==> src/rtl/rotor_state_gen.sv <==
// rotor_state_gen: generates the 3-bit rotor position for the display block.
// The en/cw switches are synchronized, optionally debounced, and a prescaler
// advances the position once every TICK_DIV cycles while enabled.
// Optional feature macro: ROTOR_STATE_GEN_DEBOUNCE_EN (switch debounce filter).
module rotor_state_gen #(
    parameter int TICK_DIV  = 50000000,
    parameter int DB_CYCLES = 1000000
) (
    input  logic       CLK100MHZ,
    input  logic       CPU_RESETN,
    input  logic       en,
    input  logic       cw,
    output logic [2:0] state,
    output logic       step
);

    // An out-of-range configuration never steps, so the misconfiguration is
    // obvious on the display instead of producing a subtly wrong period.
    localparam bit PARAMS_LEGAL = (TICK_DIV >= 2) && (TICK_DIV <= 2**27) &&
                                  (DB_CYCLES >= 1) && (DB_CYCLES <= 2**24);

    localparam int CNT_W = (TICK_DIV > 2) ? $clog2(TICK_DIV) : 1;
    localparam logic [CNT_W-1:0] CNT_MAX = CNT_W'(TICK_DIV - 1);

    logic             enMeta_q, enSync_q;
    logic             cwMeta_q, cwSync_q;
    logic             enF, cwF;
    logic [CNT_W-1:0] cnt_q, cnt_d;
    logic [2:0]       state_q, state_d;
    logic             step_q;
    logic             tick;

    // Two-flop synchronizers bring the asynchronous switches into the clock domain.
    always_ff @(posedge CLK100MHZ or negedge CPU_RESETN) begin
        if (!CPU_RESETN) begin
            enMeta_q <= 1'b0;
            enSync_q <= 1'b0;
            cwMeta_q <= 1'b0;
            cwSync_q <= 1'b0;
        end else begin
            enMeta_q <= en;
            enSync_q <= enMeta_q;
            cwMeta_q <= cw;
            cwSync_q <= cwMeta_q;
        end
    end

`ifdef ROTOR_STATE_GEN_DEBOUNCE_EN
    localparam int DB_W = (DB_CYCLES > 1) ? $clog2(DB_CYCLES) : 1;
    localparam logic [DB_W-1:0] DB_MAX = DB_W'(DB_CYCLES - 1);

    logic [DB_W-1:0] enDbCnt_q, enDbCnt_d;
    logic [DB_W-1:0] cwDbCnt_q, cwDbCnt_d;
    logic            enF_q, enF_d;
    logic            cwF_q, cwF_d;

    // A filtered level flips only after the synchronized input has disagreed
    // with it for DB_CYCLES cycles in a row; any agreement restarts the count.
    always_comb begin
        enF_d     = enF_q;
        enDbCnt_d = '0;
        if (enSync_q != enF_q) begin
            if (enDbCnt_q == DB_MAX) begin
                enF_d = enSync_q;
            end else begin
                enDbCnt_d = enDbCnt_q + DB_W'(1);
            end
        end

        cwF_d     = cwF_q;
        cwDbCnt_d = '0;
        if (cwSync_q != cwF_q) begin
            if (cwDbCnt_q == DB_MAX) begin
                cwF_d = cwSync_q;
            end else begin
                cwDbCnt_d = cwDbCnt_q + DB_W'(1);
            end
        end
    end

    // Debounce counters and filtered levels.
    always_ff @(posedge CLK100MHZ or negedge CPU_RESETN) begin
        if (!CPU_RESETN) begin
            enDbCnt_q <= '0;
            cwDbCnt_q <= '0;
            enF_q     <= 1'b0;
            cwF_q     <= 1'b0;
        end else begin
            enDbCnt_q <= enDbCnt_d;
            cwDbCnt_q <= cwDbCnt_d;
            enF_q     <= enF_d;
            cwF_q     <= cwF_d;
        end
    end

    assign enF = enF_q;
    assign cwF = cwF_q;
`else
    assign enF = enSync_q;
    assign cwF = cwSync_q;
`endif

    // Prescaler and position update: the counter freezes while disabled, and a
    // tick moves the position one step in the direction seen in that cycle.
    always_comb begin
        tick    = enF && (cnt_q == CNT_MAX) && PARAMS_LEGAL;
        cnt_d   = cnt_q;
        state_d = state_q;
        if (enF) begin
            cnt_d = (cnt_q == CNT_MAX) ? '0 : cnt_q + CNT_W'(1);
        end
        if (tick) begin
            state_d = cwF ? state_q + 3'd1 : state_q - 3'd1;
        end
    end

    // Registered position, prescaler and one-cycle step pulse.
    always_ff @(posedge CLK100MHZ or negedge CPU_RESETN) begin
        if (!CPU_RESETN) begin
            cnt_q   <= '0;
            state_q <= 3'd0;
            step_q  <= 1'b0;
        end else begin
            cnt_q   <= cnt_d;
            state_q <= state_d;
            step_q  <= tick;
        end
    end

    assign state = state_q;
    assign step  = step_q;

endmodule

==> config.mk <==
export PLATFORM = ihp-sg13g2
export DESIGN_NAME = rotor_state_gen
export DESIGN_NICKNAME = d
export VERILOG_FILES = /design/src/rtl/rotor_state_gen.sv
export SDC_FILE = /design/constraint.sdc
export NUM_CORES = 1
export LEC_CHECK = 0
export BUFFER_PORTS_ARGS = -buffer_cell sg13g2_buf_4
export CAP_MARGIN = 20
export CORE_AREA = 25 25 102 105
export CTS_BUF_LIST = sg13g2_buf_8
export DETAILED_ROUTE_END_ITERATION = 8
export DIE_AREA = 0 0 127 130
export PLACE_DENSITY = 0.68
export REMOVE_ABC_BUFFERS = 1
export SLEW_MARGIN = 15
export SYNTH_ARGS = -nofsm -noshare
export SYNTH_HDL_FRONTEND = slang
export SYNTH_SLANG_ARGS = --single-unit
==> constraint.sdc <==
create_clock -name CLK100MHZ -period 2.1 [get_ports CLK100MHZ]
set_input_delay 0.105 -clock CLK100MHZ [delete_from_list [all_inputs] [get_ports CLK100MHZ]]
set_output_delay 0.105 -clock CLK100MHZ [all_outputs]
set_load 0.05 [all_outputs]
==> summary.md, run 1 <==
| Metric | Value |
|---|---|
| Largest net degree at the start of global routing | 9 |
| Critical Path Source Type | flip-flop |
| Predominant post-synthesis flop cell | dfrbpq_1 |
| Xor and xnor area share after synthesis | 11.7% |
| Slew @ Worst Pin | 222 ps |
| TAP cells | 0 |
| Total GRT Usage | approximately 3.5% |
| Die ar. | 16,500 um^2 |
| Share of cells above drive strength 1 | 13.5% |
| Highest Clock Rate | between 700 and 800 MHz |
| ANT cells | 0 |
| DR WL Metal3 | 1680 um |
| Final TNS setup | 0 ps |
| Grt Metal3 use | 5.66% |
| Clock Latency Late Sink | 170 ps |
| CP delay by family, top | simple AND/OR/NAND/NOR gates |
| Hold Crit Class | in2reg |
| Library cells used by synthesis | 25 |
| Post-DP HPWL | 2670 um |
| Global Route Metal4 Usage | 0% |
| Clock-pin slew on the worst setup and hold paths | ~30 ps |
| Drt initial violations | 47 |
| CTS sink cnt | 34 |
| DRT antenna net count | 0 |
| Vias per cell | 6.42 |
| CP startpoint | enF$_DFF_PN0_ |
| Mapped Area | 2850 um^2 |
| Crit-path max FO | 7 |
| Setup Fix Bufs, Post-CTS | 0 |
| Req. time, crit path | 2150 ps |
| Reg2Reg Capture Point | state[2]$_DFFE_PN0P_ |
| CTS Root Buffer Type | buf_8 |
| DRC viols | 0 |
| CTS max path bufs | 2 |
| H-tree depth | 3 |
| Sequential area share after synthesis | 58.4% |
| Simple-gate share of the synthesized area | 21.9% |
| Per-cell routed wire length | 23.1 um |
| R2R cell count | 6 |
| Cts repair resizes | 0 |
| Worst reg2reg startpoint | enF$_DFF_PN0_ |
| CTS tree | built |
| Main combinational cell family by area after synthesis | simple AND/OR/NAND/NOR gates |
| Grt peak-use layer | Metal2 |
| Top post-synthesis cells by area | dfrbpq_1 (58%), xnor2_1 (7.1%), xor2_1 (4.6%) |
| Critical-path cell list | and4_1, and4_1, and2_2, buf_1, o21ai_1, xnor2_1 |
| Slowest-stage cell, CP | and4_1 |
| Proportion of synthesized area in mux cells | 0% |
| Hold_sp | en |
| Commonest non-fill, non-tap cells in the layout | dfrbpq_1 (34), nand2_1 (15), xnor2_1 (14) |
| Syn Area/Cell | around 20 um^2 |
| Metal4 WL | 31 um |
| Initial antenna violation count | 0 |
| Pleak | 0.182 uW |
| Total grt overflow | 0 |
| CTS buffer count | 9 |
| Compound-gate portion of the synthesized area | 4.77% |
| Wire length on Metal2 | 2050 um |
| Synth Instances | between 100 and 150 |
| Starting Density | 49.4% |
| Drt first pass iters | 4 |
| Filler cell count | 308 |
| Worst path arrival time | 1390 ps |
| Fin crit share | 63.9% |
| Setup CP Type | reg2reg |
| Status | completed |
| Reg2Reg Setup Slack | 760 ps |
| Count of state elements after synthesis | 34 |
| Routed via count | 1,047 |
| Rows | 20 |
| DIE HEIGHT | 130 um |
| Max-cap violation count | 0 |
| RD Place Congestion | 0.457 |
| Power Dens Cells | 495 nW/um^2 |
| P&R area growth vs syn | 10.4% |
| WHS Endpoint | enMeta_q$_DFF_PN0_ |
| WP buf/inv | 1 |
| Tot Pwr | 1560 uW |
| RSZ-0062 raised after global routing | false |
| Final setup fails | 0 |
| Core Region | 5770 um^2 |
| # hold bufs at CTS | 0 |
| Die width | 127 um |
| Worst Clk Skew | 3.12 ps |
| Max-fanout violation count | 0 |
| Number of global-route vias before repair | ~1,100 |
| Nets@finish | 163 |
| Port bufs | 7 |
| Leading cell type in the layout, fill and taps excluded | dfrbpq_1 |
| CP peak stage delay | 270 ps |
| Post-synth top area share | 58.4% |
| Global-route wire length before repair | ~6300 um |
| Yosys top cell by area | dfrbpq_1 |
| Synth Warn # | 1 |
| Hold path cells | 1 |
| Hold Vio Cnt, Final | 0 |
| Slew Limit Fails | 0 |
| Final Critical Period | 1340 ps |
| Top-level I/O count | 8 |
| CP most frequent cell | and4_1 |
| Crit end category | flip-flop |
| Slew HR | roughly 90% |
| Metal2 usage in global routing | 8.54% |
| Max IR drop VDD | 2940 uV |
| Routed wire length | 3760 um |
## routing by layer
layer   up-vias  share of wire [%]
Metal5        -                  0
Metal4        0               0.82
Metal3        6                 45
Metal2      482                 54
Metal1      559                  -
## flip-flops by register name (all words and copies together) (netlist names)
name,count
state,3
cnt_q,26
step,1
enF,1
cwF,1
cwMeta_q,1
enMeta_q,1
## report_power, final
group / internal [uW] / switching (uW) / total [uW]
combinational: 33.2 / 24.7 / 57.9
sequential: 963 / 34.1 / 997
clock: 322 / 180 / 503
total: 1320 / 239 / 1560
## cell families (layout without fill, tap and decap cells)
group	count (synthesis)	count (layout)
DFF	34	34
and+or+nand+nor	63	63
buffers and inverters	7	28
AOI/OAI and AO/OA	15	15
xor gates and xnor gates	23	23
## final cells by class
type / instances / area [um^2] / area share, %
inverters: 1 / 5.44 / 0.173
repair buffers: 12 / 138 / 4.38
multi-input cells: 101 / 1100 / 34.8
clock buffers: 9 / 212 / 6.74
clock inverters: 6 / 32.7 / 1.04
flip-flops and latches: 34 / 1670 / 52.9
## worst max-delay path by stage
stage / cells after the start / slack, ps / end
3_3_place_gp: 6 / 800 / state[2]$_DFFE_PN0P_
3_5_place_dp: 6 / 770 / state[2]$_DFFE_PN0P_
2_1_floorplan: 5 / 1020 / state[2]$_DFFE_PN0P_
4_1_cts: 6 / 750 / state[2]$_DFFE_PN0P_
5_1_grt: 6 / 640 / state[2]$_DFFE_PN0P_
6_report: 6 / 760 / state[2]$_DFFE_PN0P_
## cell usage after synthesis (2+ instances only)
| cell type | instances |
|---|---|
| a21oi_1 | 6 |
| and2_1 | 5 |
| and2_2 | 3 |
| and3_1 | 3 |
| and4_1 | 6 |
| buf_1 | 2 |
| buf_8 | 2 |
| dfrbpq_1 | 34 |
| nand2_1 | 15 |
| nand3_1 | 7 |
| nand4_1 | 6 |
| nor2_1 | 9 |
| o21ai_1 | 9 |
| or4_1 | 3 |
| xnor2_1 | 14 |
| xor2_1 | 9 |
## per-stage QoR
stage               std cells  utilization, %  worst slack, ps  hold WS (ps)  cell area (um^2)
floorplan                 136               -             1020           137              2770
global placement          148            50.3              804           184              2900
detailed placement        148            50.3              772           184              2900
CTS                       163            54.6              754          15.3              3150
global route              163            54.6              635          10.0              3150
finish                    163            54.6              757          24.5              3150
(Power assumes the default switching activity.)
==> inputs of run 2 (changes only) <==
PLACE_DENSITY = 0.71   (was 0.68)
clock period = 1.1 ns   (was 2.1 ns; I/O delays follow)
==> run 2 against run 1 <==
Net effect: sequential power grew 89%; register-to-register slack worse by 710 ps; cell count grew 14%.
==> summary.md, run 2 (same netlist as run 1, synthesis figures left out) <==
| Metric | Value |
|---|---|
| WP buf/inv | 1 (unchanged) |
| Total grt overflow | 0 (unchanged) |
| Leading cell type in the layout, fill and taps excluded | dfrbpq_1 |
| Post-DP HPWL | 2940 um (+10%) |
| CTS sink cnt | 34 (unchanged) |
| Number of global-route vias before repair | 1,138 (+7.4%) |
| Port bufs | 7 (unchanged) |
| Top-level I/O count | 8 (unchanged) |
| Power Dens Cells | 898 nW/um^2 (+82%) |
| Slew Limit Fails | 0 (unchanged) |
| P&R area growth vs syn | 17.4% |
| Max-cap violation count | 0 (unchanged) |
| Rows | 20 (unchanged) |
| RSZ-0062 raised after global routing | true |
| Crit end category | flip-flop |
| Slowest-stage cell, CP | dfrbpq_1 |
| CTS max path bufs | 2 (unchanged) |
| TAP cells | 0 (unchanged) |
| Reg2Reg Setup Slack | 50 ps (-710 ps) |
| CP startpoint | cnt_q[10]$_DFFE_PN0P_ |
| Nets@finish | 186 (+14%) |
| CP delay by family, top | simple AND/OR/NAND/NOR gates |
| Share of cells above drive strength 1 | 16.1% (+2.6 points) |
| Final Critical Period | 1050 ps (-288 ps) |
| Routed via count | 1,116 (+6.6%) |
| Hold Crit Class | in2async |
| Largest net degree at the start of global routing | 9 (unchanged) |
| Per-cell routed wire length | 21.6 um (-6.2%) |
| CTS buffer count | 9 (unchanged) |
| Core Region | 5770 um^2 (unchanged) |
| Clock Latency Late Sink | 170 ps (about the same) |
| Status | completed |
| ANT cells | 0 (unchanged) |
| Clock-pin slew on the worst setup and hold paths | 30 ps (about the same) |
| Starting Density | 49.4% (unchanged) |
| Most flops, register | cnt_q |
| Die ar. | 16,500 um^2 (unchanged) |
| Crit-path max FO | 6 (-1) |
| Final worst slack | 45.1 ps (-712 ps) |
| Pleak | 0.173 uW (-5.1%) |
| DRT antenna net count | 0 (unchanged) |
| Hold Vio Cnt, Final | 0 (unchanged) |
| Max-fanout violation count | 0 (unchanged) |
| DRC viols | 0 (unchanged) |
| Critical Path Source Type | flip-flop |
| Fin crit share | 95.9% (+32 points) |
| Final setup fails | 0 (unchanged) |
| Slew @ Worst Pin | 242 ps (+19.9 ps) |
| Total GRT Usage | 3.68% (+0.20 points) |
| Highest Clock Rate | 948 MHz (+27%) |
| Max IR drop VDD | 8280 uV (+180%) |
| Req. time, crit path | 1130 ps (-1020 ps) |
| Place WS | 1.78 ps (-770 ps) |
| Global-route wire length before repair | 6810 um (+7.9%) |
| Routed wire length | 4030 um (+7.0%) |
| CTS Root Buffer Type | buf_8 |
| Critical-path cell list | and4_1, and4_2, buf_1, nand4_1, o21ai_1 |
| Slew HR | 90.4% (-0.79 points) |
| H-tree depth | 3 (unchanged) |
| Worst Clk Skew | 1.26 ps (-1.86 ps) |
| Worst reg2reg startpoint | cnt_q[10]$_DFFE_PN0P_ |
| RD Place Congestion | 0.462 (+1.0%) |
| Final TNS setup | 0 ps (unchanged) |
| Vias per cell | 6.00 (-6.6%) |
| CTS tree | built |
| Drt initial violations | 49 (+4.3%) |
| Worst path arrival time | 1090 ps (-300 ps) |
| Setup CP Type | reg2reg |
| CP peak stage delay | 210 ps (-60 ps) |
| Drt first pass iters | 4 (unchanged) |
| Max reg flops | 26 (unchanged) |
| DIE HEIGHT | 130 um (unchanged) |
| Initial antenna violation count | 0 (unchanged) |
| Die width | 127 um (unchanged) |
| Commonest non-fill, non-tap cells in the layout | dfrbpq_1 (31), buf_1 (24), nand2_1 (15) |
==> run 2: routing by layer <==
layer	vias up	routed length (um)	GRT usage, %
Metal1	604	-	-
Metal2	484	2350	9.63
Metal3	26	1590	5.51
Metal4	2	86	0
Metal5	-	1	0
==> run 2: cell type report <==
type	instances	area, um^2
Timing Repair Buffer	35	327
Sequential cell	34	1670
Multi-Input combinational cell	101	1100
Clock inverter	6	32.7
Fill cell	301	2420
Clock buffer	9	212
Inverter	1	5.44
==> run 2: power by group <==
| part | internal [uW] | switching (uW) |
|---|---|---|
| Combinational | 91.4 | 87.2 |
| Sequential | 1840 | 38.2 |
| Clock | 615 | 336 |
| Total | 2550 | 461 |
==> run 2: what timing repair did <==
action	4_1_cts	5_1_grt
hold endpoints to repair	2	0
hold buffers	2	0
pin swaps	0	8
setup buffers	0	4
setup endpoints to repair	2	13
resized for setup	2	5
==> run 2: worst paths after layout <==
path                                    endpoint  cells after the start
max                        cnt_q[23]$_DFFE_PN0P_                      5
min                         state[1]$_DFFE_PN0P_                      1
max reg2reg                cnt_q[23]$_DFFE_PN0P_                      5
min reg2reg                        enF$_DFF_PN0_                      0
max in group asynchronous  cnt_q[18]$_DFFE_PN0P_                      2
min in group CLK100MHZ             enF$_DFF_PN0_                      0
==> run 2: per-stage QoR <==
stage | cell area [um^2] | hold WS [ps] | total power (uW) | std cells | util (%)
final | 3350 | 93.8 | 3010 | 186 | 58.1
after global routing | 3350 | 83.2 | 3120 | 186 | 58.1
after detailed placement | 3030 | 148 | 2060 | 165 | 52.5
after CTS | 3310 | 87.3 | 3030 | 182 | 57.4
after floorplan | 2770 | 87.2 | 1980 | 136 | -
after global placement | 3030 | 148 | 2050 | 165 | 52.5
==> inputs of run 3 (changes only) <==
==> constraint.sdc (replaced) <==
create_clock -name CLK100MHZ -period 1.1 [get_ports CLK100MHZ]
set_input_delay 0.11 -clock CLK100MHZ [delete_from_list [all_inputs] [get_ports CLK100MHZ]]
set_output_delay 0.11 -clock CLK100MHZ [all_outputs]
set_load 0.05 [all_outputs]
==> run 3 against run 2 <==
Net effect: worst setup slack improved by 8.5 ps; first-iteration DRC count is the same; cell count increased by 2.2%; global-route usage hardly changed; clock power up 1%; clock-buffer cell count is the same; combinational power shrank 5%; die area unchanged; total power increased by 0.13%; sequential share of layout area shrank 0.30 points; design area grew 0.49%; critical path type unchanged; largest cell class unchanged; highest routed layer is now Metal4.
==> summary.md, run 3 (same netlist as run 1, synthesis figures left out) <==
| Metric | Value |
|---|---|
| Status | completed |
| Hold_sp | en |
| RSZ-0062 raised after global routing | true |
| Worst reg2reg startpoint | cnt_q[10]$_DFFE_PN0P_ |
| H-tree depth | 3 (unchanged) |
| Pleak | 0.173 uW (about the same) |
| Setup CP Type | reg2reg |
| Critical Path Source Type | flip-flop |
| TAP cells | 0 (unchanged) |
| Reg2Reg Setup Slack | 50 ps (about the same) |
| Clock Latency Late Sink | 170 ps (about the same) |
| CTS Root Buffer Type | buf_8 |
| Slew @ Worst Pin | 208 ps (-34.2 ps) |
| Highest Clock Rate | 956 MHz (+0.82%) |
| Per-cell routed wire length | 21.7 um (+0.11%) |
| Power Dens Cells | 895 nW/um^2 (-0.36%) |
| R2R cell count | 5 (unchanged) |
| Total GRT Usage | 3.64% (-0.043 points) |
| DRC viols | 0 (unchanged) |
| Most flops, register | cnt_q |
| Slowest-stage cell, CP | dfrbpq_1 |
| CTS tree | built |
| Routed wire length | 4120 um (+2.3%) |
| Slew HR | 91.7% (+1.4 points) |
| Top-level I/O count | 8 (unchanged) |
| CTS buffer count | 9 (unchanged) |
| DRT antenna net count | 0 (unchanged) |
| Hold Vio Cnt, Final | 0 (unchanged) |
| Max reg flops | 26 (unchanged) |
| Crit-path max FO | 6 (unchanged) |
| DIE HEIGHT | 130 um (unchanged) |
| Post-DP HPWL | 2990 um (+1.7%) |
| Largest net degree at the start of global routing | 9 (unchanged) |
| CTS sink cnt | 34 (unchanged) |
| Final worst slack | 53.6 ps (+8.54 ps) |
| CP peak stage delay | 220 ps (about the same) |
| Rows | 20 (unchanged) |
| Max-fanout violation count | 0 (unchanged) |
| Slew Limit Fails | 0 (unchanged) |
| Nets@finish | 190 (+2.2%) |
| Clock-pin slew on the worst setup and hold paths | 30 ps (about the same) |
| Commonest non-fill, non-tap cells in the layout | dfrbpq_1 (32), buf_1 (29), nand2_1 (15) |
| Max IR drop VDD | 9060 uV (+9.4%) |
| Req. time, crit path | 1150 ps (+20 ps) |
| CTS max path bufs | 2 (unchanged) |
| Worst Clk Skew | 2.18 ps (+0.913 ps) |
| RD Place Congestion | 0.461 (-0.15%) |
| WHS Endpoint | enMeta_q$_DFF_PN0_ |
| Utilization after layout | 58.3% (+0.28 points) |
| Place WS | 14.8 ps (+13.0 ps) |
| Number of global-route vias before repair | 1,149 (+0.97%) |
| Drt initial violations | 49 (unchanged) |
| Hold path cells | 1 |
| Reg2Reg Capture Point | cnt_q[24]$_DFFE_PN0P_ |
| Max-cap violation count | 0 (unchanged) |
| Tot Pwr | 3010 uW (+0.13%) |
| Share of cells above drive strength 1 | 16.3% (+0.19 points) |
| Drt first pass iters | 4 (unchanged) |
| Core Region | 5770 um^2 (unchanged) |
| Die width | 127 um (unchanged) |
| Initial antenna violation count | 0 (unchanged) |
| Vias per cell | 6.12 (+2.0%) |
| Hold Crit Class | in2reg |
| Starting Density | 49.4% (unchanged) |
| Final setup fails | 0 (unchanged) |
| Port bufs | 7 (unchanged) |
| Routed via count | 1,163 (+4.2%) |
| Fin crit share | 95.1% (-0.78 points) |
| Total grt overflow | 0 (unchanged) |
| Crit end category | flip-flop |
| Final Critical Period | 1050 ps (-8.54 ps) |
| Die ar. | 16,500 um^2 (unchanged) |
| ANT cells | 0 (unchanged) |
| Leading cell type in the layout, fill and taps excluded | dfrbpq_1 |
| Worst path arrival time | 1090 ps (about the same) |
| Global-route wire length before repair | 6690 um (-1.8%) |
| Critical-path cell list | and4_1, and4_2, and2_2, nand2_1, xnor2_1 |
| P&R area growth vs syn | 18.0% |
-- run 3: cell count changes in the layout (fill, tap and decap cells not counted) --
cell           change
dlygate4sd3_1      -2
dfrbpq_2           -1
a21oi_1            -1
buf_2              +1
buf_1              +5
dfrbpq_1           +1
a21oi_2            +1
-- run 3: final cells by class --
type,count,area (um^2)
clock inverters,6,32.7
clock buffers,9,212
repair buffers,39,339
inverters,1,5.44
flip-flops and latches,34,1670
fillers,300,2400
multi-input cells,101,1110
-- run 3: critical path, delay by kind of cell, from the launching register on --
kind | cells | cell delay (ps)
XOR/XNOR | 1 | 90
flip-flops | 1 | 220
AND/OR/NAND/NOR | 4 | 620
-- run 3: worst max-delay path by stage --
stage                                      from                     to  cells after the start
final                     cnt_q[10]$_DFFE_PN0P_  cnt_q[24]$_DFFE_PN0P_                      5
after global routing      cnt_q[23]$_DFFE_PN0P_   state[2]$_DFFE_PN0P_                      5
after CTS                 cnt_q[10]$_DFFE_PN0P_  cnt_q[14]$_DFFE_PN0P_                      5
after detailed placement  cnt_q[10]$_DFFE_PN0P_  cnt_q[24]$_DFFE_PN0P_                      5
after global placement    cnt_q[10]$_DFFE_PN0P_   state[2]$_DFFE_PN0P_                      5
after floorplan                   enF$_DFF_PN0_   state[2]$_DFFE_PN0P_                      5
-- run 3: stage by stage --
step	cells	area [um^2]	hold WS (ps)	TNS (ps)
2_1_floorplan	136	2770	142	0
3_3_place_gp	168	3050	189	0
3_5_place_dp	168	3050	188	0
4_1_cts	183	3300	26.1	0
5_1_grt	190	3370	18.3	-29.5
6_report	190	3370	31.0	0
-- run 3: per-layer routing --
layer   routed length [um]  GRT usage, %
Metal4                  63        0.0818
Metal2                2370          9.22
Metal3                1680          5.62
Metal5                   0             0
-- run 3: report_power, final --
group          switching [uW]  internal, uW
sequential               40.8          1840
combinational            80.9          89.1
clock                     345           615
total                     467          2540
-- run 3: what timing repair did --
| item | 4_1_cts | 5_1_grt |
|---|---|---|
| hold buffers | 0 | 0 |
| setup buffers | 0 | 7 |
| resized for setup | 1 | 8 |
| pin swaps | 0 | 9 |
| setup endpoints to repair | 1 | 15 |
| endpoints found under the hold margin | 0 | 0 |
